==> config.mk <==
export PLATFORM = ihp-sg13g2
export DESIGN_NAME = skeeball_score
export DESIGN_NICKNAME = d
export VERILOG_FILES = /design/src/rtl/skeeball_pkg.sv /design/src/rtl/skeeball_sync_edge.sv /design/src/rtl/skeeball_score.sv
export SDC_FILE = /design/constraint.sdc
export NUM_CORES = 1
export LEC_CHECK = 0
export ABC_AREA = 1
export BUFFER_PORTS_ARGS = -buffer_cell sg13g2_buf_2
export CORE_ASPECT_RATIO = 1.5
export CORE_MARGIN = 24
export CORE_UTILIZATION = 50
export CTS_CLUSTER_DIAMETER = 80
export DETAILED_ROUTE_END_ITERATION = 10
export PLACE_DENSITY = 0.76
export RECOVER_POWER = 50
export SYNTH_ARGS = -nofsm -noshare
export SYNTH_HDL_FRONTEND = slang
export SYNTH_SLANG_ARGS = --single-unit
==> constraint.sdc <==
create_clock -name clk -period 1.8 [get_ports clk]
set_clock_uncertainty 0.05 [all_clocks]
set_input_delay 0.36 -clock clk [delete_from_list [all_inputs] [get_ports clk]]
set_output_delay 0.36 -clock clk [all_outputs]
set_load 0.01 [all_outputs]
==> src/rtl/skeeball_pkg.sv <==
// Shared constants for the skee-ball scoring block: widths and hole values.
package skeeball_pkg;

  localparam int SCORE_W   = 10;           // score, lastScore, highScore
  localparam int BALLS_W   = 4;            // ballsLeft
  localparam int SUM_W     = SCORE_W + 1;  // headroom so saturation never wraps
  localparam int NUM_HOLES = 6;

  // Point value of each hole sensor, bit0..bit5.
  localparam logic [SCORE_W-1:0] HOLE0_PTS = 10'd10;
  localparam logic [SCORE_W-1:0] HOLE1_PTS = 10'd20;
  localparam logic [SCORE_W-1:0] HOLE2_PTS = 10'd30;
  localparam logic [SCORE_W-1:0] HOLE3_PTS = 10'd40;
  localparam logic [SCORE_W-1:0] HOLE4_PTS = 10'd50;
  localparam logic [SCORE_W-1:0] HOLE5_PTS = 10'd100;

endpackage

==> src/rtl/skeeball_sync_edge.sv <==
// One hole sensor: two-flop synchronizer followed by a rising-edge pulse.
// The pulse is high for one cycle, two clocks after the sensor rises, so
// the score register picks it up on the third clock.
module skeeball_sync_edge (
  input  logic clk,
  input  logic rst,
  input  logic din,
  output logic rise
);

  logic meta;
  logic sync;
  logic prev;

  // Synchronize the raw sensor and keep one delayed copy for edge detection.
  // NOTE: sequential state uses non-blocking assignments so every flop
  // samples the pre-edge value of its neighbour, giving a true shift chain.
  always_ff @(posedge clk or posedge rst) begin
    if (rst) begin
      meta <= 1'b0;
      sync <= 1'b0;
      prev <= 1'b0;
    end else begin
      meta <= din;
      sync <= meta;
      prev <= sync;
    end
  end

  assign rise = sync & ~prev;

endmodule

==> src/rtl/skeeball_score.sv <==
// Skee-ball score keeper: synchronizes hole sensors, credits one ball per
// detected hit with the highest-value hole, saturates the score, counts balls
// down, pulses gameOver once at the end of a game and tracks last/high score.
module skeeball_score
  import skeeball_pkg::*;
#(
  parameter int NUM_BALLS = 9,
  parameter int MAX_SCORE = 990
) (
  input  logic               clk,
  input  logic               rst,
  input  logic               menuState,
  input  logic               playingState,
  input  logic               finishState,
  input  logic               scoreState,
  input  logic [5:0]         holeHit,
  output logic [SCORE_W-1:0] score,
  output logic [BALLS_W-1:0] ballsLeft,
  output logic [SCORE_W-1:0] lastScore,
  output logic [SCORE_W-1:0] highScore,
  output logic               newHigh,
  output logic               gameOver
);

  localparam logic [BALLS_W-1:0] BALLS_INIT  = BALLS_W'(NUM_BALLS);
  localparam logic [BALLS_W-1:0] ONE_BALL    = BALLS_W'(1);
  localparam logic [SUM_W-1:0]   MAX_SUM     = SUM_W'(MAX_SCORE);
  localparam logic [SCORE_W-1:0] MAX_SCORE_V = SCORE_W'(MAX_SCORE);

  logic [NUM_HOLES-1:0] hole_rise;
  logic                 menu_q;
  logic                 finish_q;
  logic                 menu_rise;
  logic                 finish_rise;
  logic [SCORE_W-1:0]   hit_val;
  logic [SUM_W-1:0]     sum;
  logic [SCORE_W-1:0]   next_score;
  logic                 accept;
  logic                 go_pending;

  for (genvar i = 0; i < NUM_HOLES; i++) begin : g_sync
    skeeball_sync_edge u_sync (
      .clk  (clk),
      .rst  (rst),
      .din  (holeHit[i]),
      .rise (hole_rise[i])
    );
  end

  // Previous-cycle copies of the menu and finish states for edge detection.
  always_ff @(posedge clk or posedge rst) begin
    if (rst) begin
      menu_q   <= 1'b0;
      finish_q <= 1'b0;
    end else begin
      menu_q   <= menuState;
      finish_q <= finishState;
    end
  end

  assign menu_rise   = menuState & ~menu_q;
  assign finish_rise = finishState & ~finish_q;

  // Several holes in one cycle are one ball: credit the highest-value hole.
  // NOTE: the default before the if-chain keeps this purely combinational;
  // without it a cycle with no hit would have to remember hit_val (a latch).
  always_comb begin
    hit_val = '0;
    if      (hole_rise[5]) hit_val = HOLE5_PTS;
    else if (hole_rise[4]) hit_val = HOLE4_PTS;
    else if (hole_rise[3]) hit_val = HOLE3_PTS;
    else if (hole_rise[2]) hit_val = HOLE2_PTS;
    else if (hole_rise[1]) hit_val = HOLE1_PTS;
    else if (hole_rise[0]) hit_val = HOLE0_PTS;
  end

  // Score display freezes everything even if state decode ever overlaps.
  assign accept     = playingState & ~scoreState & (ballsLeft != '0) & (|hole_rise);
  assign sum        = {1'b0, score} + {1'b0, hit_val};
  assign next_score = (sum > MAX_SUM) ? MAX_SCORE_V : sum[SCORE_W-1:0];

  // Game bookkeeping: new game, ball scoring, end-of-game pulse, results.
  always_ff @(posedge clk or posedge rst) begin
    if (rst) begin
      score      <= '0;
      ballsLeft  <= BALLS_INIT;
      lastScore  <= '0;
      highScore  <= '0;
      newHigh    <= 1'b0;
      gameOver   <= 1'b0;
      go_pending <= 1'b0;
    end else begin
      // The last ball sets go_pending; gameOver follows one cycle later and
      // only while still playing, so it can fire at most once per game.
      go_pending <= 1'b0;
      gameOver   <= go_pending & playingState;
      if (menu_rise) begin
        score     <= '0;
        ballsLeft <= BALLS_INIT;
        newHigh   <= 1'b0;
      end else if (accept) begin
        score      <= next_score;
        ballsLeft  <= ballsLeft - ONE_BALL;
        go_pending <= (ballsLeft == ONE_BALL);
      end
      if (finish_rise) begin
        lastScore <= score;
        if (score > highScore) begin
          highScore <= score;
          newHigh   <= 1'b1;
        end else begin
          newHigh   <= 1'b0;
        end
      end
    end
  end

endmodule

== After elaboration in Yosys (flattened, before gate mapping) ==
Index checks and enable logic that the tools add are counted.

* Register bits: 57
* Input port bits: 12
* Output and inout port bits: 36
* Word-level logic and storage cells: 74

* $add $sub $neg: 2
* Order comparisons: 2
* Equality and inequality tests: 1
* Multiplexer cells: 16
* Bitwise logic cells: 21
* Reduce and logical (&&, ||, !) cells: 5

{| class="wikitable"
|+ Operators by type and width
! kind !! count
|-
| 10-bit 2-to-1 mux || 3
|-
| 1-bit bitwise AND || 12
|-
| 4-bit 2-to-1 mux || 3
|-
| 6-bit 2-to-1 mux || 2
|-
| 10-bit by 10-bit adder with 11-bit output || 1
|-
| 11-bit by 10-bit > comparator with 1-bit output (second input constant) || 1
|-
| 10-bit > comparator || 1
|-
| 5-bit 2-to-1 mux || 2
|-
| 1-bit inverter || 9
|-
| 7-bit 2-to-1 mux || 1
|-
| 6-bit OR reduction || 1
|-
| 1-bit 2-to-1 mux || 5
|-
| 4-bit by 1-bit == test with 1-bit output (second input constant) || 1
|-
| 2-bit nonzero test || 2
|-
| 4-bit nonzero test || 1
|-
| 4-bit by 1-bit subtractor with 4-bit output (second input constant) || 1
|-
| 2-bit AND reduction || 1
|}

== Logic depth before layout (Yosys ltp) ==
Gate-level depths: netlist of the first run.

* Word-level depth: 13
* Depth in mapped cells: 22

== Hierarchy ==
From an unflattened synthesis of the first run, not the netlist that was laid out.

* Cell total of the unflattened synthesis: 279
* Area total of the unflattened synthesis: 4548.6 um^2

{| class="wikitable"
|+ By module, submodules not included
! module !! instances !! cells each !! area each (um^2) !! seq. area each (um^2)
|-
| skeeball_score || 1 || 243 || 3525.3 || 1763.6
|-
| skeeball_sync_edge || 6 || 6 || 170.6 || 147.0
|}

== Worst setup path before layout of the first run ==
OpenSTA, ideal clock, no wires.

* Kind: reg2reg
* Start point: register g_sync[3].u_sync.sync
* End point: register score[3]
* Setup time: 117 ps
* Arrival: 1413 ps
* Path slack: 220 ps
* Stages on the path, launching flop included: 19
* Path buffers: 0
* Period minus slack after synthesis: 1580 ps
* Cells stage by stage: dfrbpq_1 > nor2b_2 > nor2_2 > nand2_2 > nand2_2 > xnor2_1 > nand2_2 > nand3_1 > nand2_1 > xor2_1 > nand2_1 > nor2b_1 > nor2_2 > nand4_1 > nand2_2 > nand2_2 > nand2_1 > nand2_1 > nand2_1

* Cells in the longest elaborated chain, start to end: 9
* Elaborated cells between the ends (all ways): 12

{| class="wikitable"
|+ Ends and longest elaborated chain
! what !! line !! text
|-
| from (decl) || skeeball_sync_edge.sv:12 || <nowiki>logic sync;</nowiki>
|-
| from (signal assigned) || skeeball_sync_edge.sv:25 || <nowiki>sync <= meta;</nowiki>
|-
| 1-bit bitwise AND * || skeeball_sync_edge.sv:30 || <nowiki>assign rise = sync & ~prev;</nowiki>
|-
| 6-bit 2-to-1 mux || skeeball_score.sv:71 || <nowiki>else if (hole_rise[3]) hit_val = HOLE3_PTS;</nowiki>
|-
| 6-bit 2-to-1 mux || skeeball_score.sv:70 || <nowiki>else if (hole_rise[4]) hit_val = HOLE4_PTS;</nowiki>
|-
| 7-bit 2-to-1 mux || skeeball_score.sv:69 || <nowiki>if (hole_rise[5]) hit_val = HOLE5_PTS;</nowiki>
|-
| 10-bit by 10-bit adder with 11-bit output || skeeball_score.sv:79 || <nowiki>assign sum = {1'b0, score} + {1'b0, hit_val};</nowiki>
|-
| 11-bit by 10-bit > comparator with 1-bit output || skeeball_score.sv:80 || <nowiki>assign next_score = (sum > MAX_SUM) ? MAX_SCORE_V : sum[SCORE_W-1:0];</nowiki>
|-
| 10-bit 2-to-1 mux || skeeball_score.sv:80 ||
|-
| 10-bit 2-to-1 mux || skeeball_score.sv:101 || <nowiki>end else if (accept) begin</nowiki>
|-
| 10-bit 2-to-1 mux || skeeball_score.sv:97 || <nowiki>if (menu_rise) begin</nowiki>
|-
| to (signal assigned) || skeeball_score.sv:102 || <nowiki>score <= next_score;</nowiki>
|-
| to (decl) || skeeball_score.sv:17 || <nowiki>output logic [SCORE_W-1:0] score,</nowiki>
|}

Every way passes the cells marked *; elsewhere a longest branch is shown, timed or not. The select of a mux whose other input is x is not followed.
A chain may end at the register's enable or synchronous reset.

== Worst setup path in the final report of the first run ==
Same ends and word-level chain as after synthesis.

==> results of run 1 <==
[critical path, cell delays in order, from the launching register on]
cell	delay, ns
dfrbpq_1	0.19
nor2b_2	0.14
nor2_2	0.05
nand2_2	0.04
nand2_2	0.05
xnor2_1	0.13
nand2_2	0.06
nand3_1	0.10
nand2_1	0.06
xor2_1	0.13
nand2_1	0.08
nor2b_1	0.09
nor2_2	0.06
nand4_1	0.11
nand2_2	0.08
nand2_2	0.09
nand2_1	0.06
nand2_1	0.05
nand2_1	0.03
[cells in the mapped netlist (all sizes together)]
master  count  share of area (%)
nand2      72                 13
dfrbpq     54                 60
inv        34                4.3
o21ai      21                4.3
nor2       18                3.3
a21oi      15                3.1
nor2b       9                2.2
nand2b      8                1.6
nand3       8                1.6
buf         7                1.1
xnor2       5                1.6
a22oi       4               0.98
nor3        4               0.82
nand3b      3               0.86
xor2        2               0.66
and3        1               0.29
nand4       1               0.25
or2         1               0.21
tielo       1               0.16
[placed cells by master (no fill, tap or decap), types with 5 or more instances in the layout]
cell / instances
nand2_2: 12
a21oi_1: 15
nand3_1: 8
nand2b_1: 8
dfrbpq_1: 54
buf_2: 42
o21ai_1: 21
buf_4: 9
inv_1: 34
buf_1: 44
xnor2_1: 5
nand2_1: 60
nor2b_2: 5
nor2_1: 14
[layout make-up]
class                           count  area share [%]
Clock buffer                        9            2.50
Clock inverter                      2           0.208
Inverter                           34            3.61
Multi-Input combinational cell    172            29.3
Sequential cell                    54            50.6
Tie cell                            3           0.416
Timing Repair Buffer               86            13.4
[repair_timing]
action,CTS,global route
gates resized for setup,0,2
endpoints found under the setup margin,0,8
setup buffers,0,27
hold buffers,0,0
[routing by layer]
metal / vias up / GRT usage, % / part of all wire, %
Metal3: 35 / 7.04 / 37
Metal4: 0 / 0 / 2.3
Metal1: 1073 / - / -
Metal2: 867 / 15.2 / 60
Metal5: - / 0 / 0
[where the power goes]
part           internal [uW]  switching (uW)  total, uW
combinational            221             284        505
sequential              1810            77.5       1890
clock                    188             246        434
total                   2220             607       2830
[flip-flops by register name (all words and copies together) (netlist names), 4 cells and up]
register / flops
g_sync.u_sync.prev: 6
lastScore: 9
highScore: 9
score: 9
g_sync.u_sync.sync: 6
ballsLeft: 4
g_sync.u_sync.meta: 6
[logic make-up after synthesis]
group                     share of synthesized area [%]
and+or+nand+nor                                    23.9
buffers and inverters                              5.42
DFF                                                59.9
other                                             0.164
AOI/OAI and AO/OA                                  8.37
xor gates and xnor gates                           2.30
[final timing paths]
check                                 startpoint                     to  slack [ns]  cells after the start
hold reg to reg            g_sync[2].u_sync.meta  g_sync[2].u_sync.sync        0.15                      0
max in group asynchronous                    rst           highScore[1]        0.77                      4
min in group asynchronous                    rst  g_sync[3].u_sync.meta        0.41                      2
hold / removal             g_sync[2].u_sync.meta  g_sync[2].u_sync.sync        0.15                      0
setup reg to reg           g_sync[3].u_sync.sync               score[3]        0.02                     18
setup / recovery           g_sync[3].u_sync.sync               score[3]        0.02                     18
[metrics by stage]
stage / util [%] / cell area, um^2 / total power [uW]
5_1_grt: 62.5 / 5230 / 2960
4_1_cts: 60.3 / 5040 / 2830
3_3_place_gp: 58.6 / 4900 / 2390
2_1_floorplan: - / 4430 / 2200
3_5_place_dp: 58.6 / 4900 / 2400
6_report: 62.5 / 5230 / 2830
==> flow_summary.yaml, run 1 <==
flow_run:
  maxCapViolCount: 0
synthesis:
  synthDistinctLibCells: 23
  syn_area_per_cell_um2: 16.5
  ys_ff_latch: 54
  ys_warn_count: 1
  synthCells: 268
  syn-cell-area_mm2: 0.00442
  ys_seq_area_share_pct: 59.9
die:
  dieArea_mm2: 0.0204
  die_y_um: 163
  start_util_pct: 52.8
  core_area_mm2: 0.00837
  ios: 48
  nWellTaps: 0
  die_w_um: 125
  rows: 29
clock_network:
  cts_made_buffers: 9
  clockRootBuffer: "buf_4"
  clk_latency_ns: 0.24
  clk_path_buf_depth: 2
  path_clk_slew_ns: 0.05
  cts_tree: "built"
  htreeDepth: 3
  cts_sinks: 54
min_path:
  hp-class: "reg2reg"
sta:
  fin_ws_ns: 0.0226
  slew_violations: 0
  whs_ns: 0.147
  finalHoldViolCount: 0
  fmax_mhz: 563
  timing.slew.headroom_pct: 88.9
  fin_setup_tns_ns: 0
  grt_setup_unrepaired: "true"
  tightest_slew_ns: 0.278
  finalSetupViolCount: 0
  drv_fanout: 0
  post-route-period-util_pct: 98.7
  period_minus_slack_ns: 1.78
grt:
  antenna_found_initial: 0
  grt_max_degree: 9
  grt_pass1_wl_um: 11700
  grt_remaining_overflow: 0
  grt_pass1_vias: 1872
  gr-usage-all-layers_pct: 5.29
drt:
  drt_iter0_drc: 116
  wirelength_metal2_um: 4710
  wl_metal4_um: 183
  wl_metal3_um: 2910
  routed_wl_um: 7800
  vias: 1975
  wire_per_inst_um: 21.7
  viasPerCell: 5.49
  drc: 0
  postRouteAntennaNets: 0
  dr.pass1.iters: 4
placed_design:
  hpwl_um: 5840
  place_congestion: 0.486
  portBuffers: 44
  dp.cells: 322
  dp_slack_ns: 0.0276
worst_setup_path:
  end_kind: "register"
  cp_max_fo: 6
  critPathLaunchType: "register"
  cp.required_ns: 1.87
  cp_data_arrival_time_ns: 1.85
  worst-setup-path-type: "reg2reg"
finish:
  diodes: 0
  multi_input_area_mm2: 0.00153
  finalNonFillerCells: 360
  drive_above_1_share_pct: 20.6
  regArea_mm2: 0.00265
  nNetsFinal: 372
  area_growth_syn_to_layout_pct: 18.4
  fillers: 434
power_and_ir_drop:
  ir_drop_mv: 5.30
  power.density_mw_per_mm2: 540
  p_leak_uw: 0.224
outcome:
  outcome: "completed"
No activity file was read; power rests on OpenSTA's default activity.
==> run 2, diff against run 1 <==
- clock period: 1.8 -> 2.2 ns (I/O delays scaled with it)
==> run 2 against run 1 <==
- design area shrank 4.4%
- die area is the same
- sequential power shrank 19%
- flip-flop and latch count is the same
- via count shrank 5.7%
- hold slack lost 0.0029 ns
- total power shrank 19%
- final cell count shrank 7.5%
- core utilization shrank 2.8 points
- critical path depth is the same
- register-to-register slack gained 0.35 ns
- largest cell class unchanged
==> flow_summary.yaml, run 2 (synthesis results as in run 1) <==
worst_setup_path:
  cp.required_ns: 2.27
  worstSetupPathDepth: 18
  cp_data_arrival_time_ns: 1.89
  r2r_slack_ns: 0.37
  critPathSlowestCell: "dfrbpq_1"
  critical_path.top_delay_family: "simple AND/OR/NAND/NOR gates"
  path_cells: "nor2b_2 > nor2_2 > nand2_2 > nand2_2 > xnor2_1 > nand2_2 > nand3_1 > nand3_1 > nand3_1 > nand2_1 > nand2_1 > nand2_2 > nor3_1 > nand3_1 > nand2_2 > nand2_1 > nand2_1 > nand2_1"
  reg2reg_depth: 18
  cpPeakStageDelay_ns: 0.18
  worst-setup-path-type: "reg2reg"
  critPathLaunchType: "register"
  end_kind: "register"
  path_buf_inv: 0
  cp_max_fo: 6
min_path:
  hp-class: "reg2reg"
  holdPathStages: 0
power_and_ir_drop:
  intPower_uw: 1790
  p_clk_share_pct: 15.4
  p_leak_uw: 0.233
  pwr-share-comb_pct: 16.8
  power.density_mw_per_mm2: 455
  switching_share_pct: 21.1
  finalPower_uw: 2280
  p_sw_uw: 481
  pwr-share-seq_pct: 67.8
  ir_drop_mv: 5.70
grt:
  grt_pass1_wl_um: 11800
  antenna_found_initial: 0
  gr-usage-all-layers_pct: 5.21
  grt_pass1_vias: 1897
  grt_remaining_overflow: 0
  grt_max_degree: 9
sta:
  fmax_mhz: 548
  finalHoldViolCount: 0
  timing.slew.headroom_pct: 88.5
  drv_fanout: 0
  fin_ws_ns: 0.374
  finalSetupViolCount: 0
  slew_violations: 0
  post-route-period-util_pct: 83.0
  fin_setup_tns_ns: 0
  grt_setup_unrepaired: "false"
  tightest_slew_ns: 0.287
  period_minus_slack_ns: 1.83
placed_design:
  portBuffers: 44
  place_congestion: 0.485
  hpwl_um: 5890
  dp_slack_ns: 0.411
finish:
  drive_above_1_share_pct: 16.8
  diodes: 0
  mostFrequentLayoutCell: "nand2_1"
  nNetsFinal: 345
  utilization_pct: 59.8
  area_growth_syn_to_layout_pct: 13.1
  final_cell_mix: "61 x nand2_1, 54 x dfrbpq_1, 34 x inv_1, 33 x buf_1, 26 x buf_2"
  top_regs: "highScore x9, lastScore x9, score x9"
clock_network:
  clockRootBuffer: "buf_4"
  clk_path_buf_depth: 2
  ctsHoldBuffers: 0
  path_clk_slew_ns: 0.05
  post_cts_resize_count: 0
  htreeDepth: 3
  cts_tree: "built"
  clk_latency_ns: 0.23
  cts_setup_buffers: 0
  cts_made_buffers: 9
  cts_sinks: 54
die:
  ios: 48
  dieArea_mm2: 0.0204
  nWellTaps: 0
  rows: 29
  start_util_pct: 52.8
  die_w_um: 125
  core_area_mm2: 0.00837
  die_y_um: 163
drt:
  wire_per_inst_um: 22.1
  wl_metal3_um: 2700
  dr.pass1.iters: 4
  wl_metal4_um: 173
  routed_wl_um: 7350
  postRouteAntennaNets: 0
  highest_layer: "Metal4"
  drc: 0
  viasPerCell: 5.59
  drt_iter0_drc: 80
  wirelength_metal2_um: 4470
  vias: 1863
flow_run:
  maxCapViolCount: 0
outcome:
  outcome: "completed"
-- run 2: power by group through the flow --
| stage | combinational (uW) | clock (uW) | sequential [uW] |
|---|---|---|---|
| after floorplan | 227 | 0 | 1570 |
| after global placement | 391 | 0 | 1560 |
| after detailed placement | 398 | 0 | 1560 |
| after CTS | 402 | 361 | 1550 |
| after global routing | 436 | 397 | 1560 |
| final | 382 | 350 | 1540 |
-- run 2: path summary, 6_finish.rpt --
| check | startpoint | end |
|---|---|---|
| worst max-delay path | g_sync[3].u_sync.sync | score[8] |
| worst min-delay path | g_sync[0].u_sync.meta | g_sync[0].u_sync.sync |
| worst max register to register | g_sync[3].u_sync.sync | score[8] |
| worst min register to register | g_sync[0].u_sync.meta | g_sync[0].u_sync.sync |
| max in group asynchronous | rst | highScore[1] |
| min in group asynchronous | rst | g_sync[5].u_sync.meta |
-- run 2: final cells by class --
cell class / instances / area [um^2]
multi-input combinational: 172 / 1530
sequential: 54 / 2650
inverter: 34 / 189
clock inverter: 2 / 10.9
timing repair buffer: 59 / 475
tie: 3 / 21.8
clock buffer: 9 / 131
fill: 454 / 3370
-- run 2: metal layers --
metal | up-vias | GRT usage [%]
Metal1 | 1014 | -
Metal2 | 812 | 15.1
Metal3 | 37 | 6.83
Metal4 | 0 | 0
Metal5 | - | 0
-- run 2: per-stage QoR --
stage | cells | area, um^2 | hold WS [ns]
after floorplan | 270 | 4430 | 0.134
after detailed placement | 322 | 4890 | 0.134
after CTS | 333 | 5030 | 0.146
after global routing | 333 | 5000 | 0.151
final | 333 | 5000 | 0.144
after global placement | 322 | 4890 | 0.134
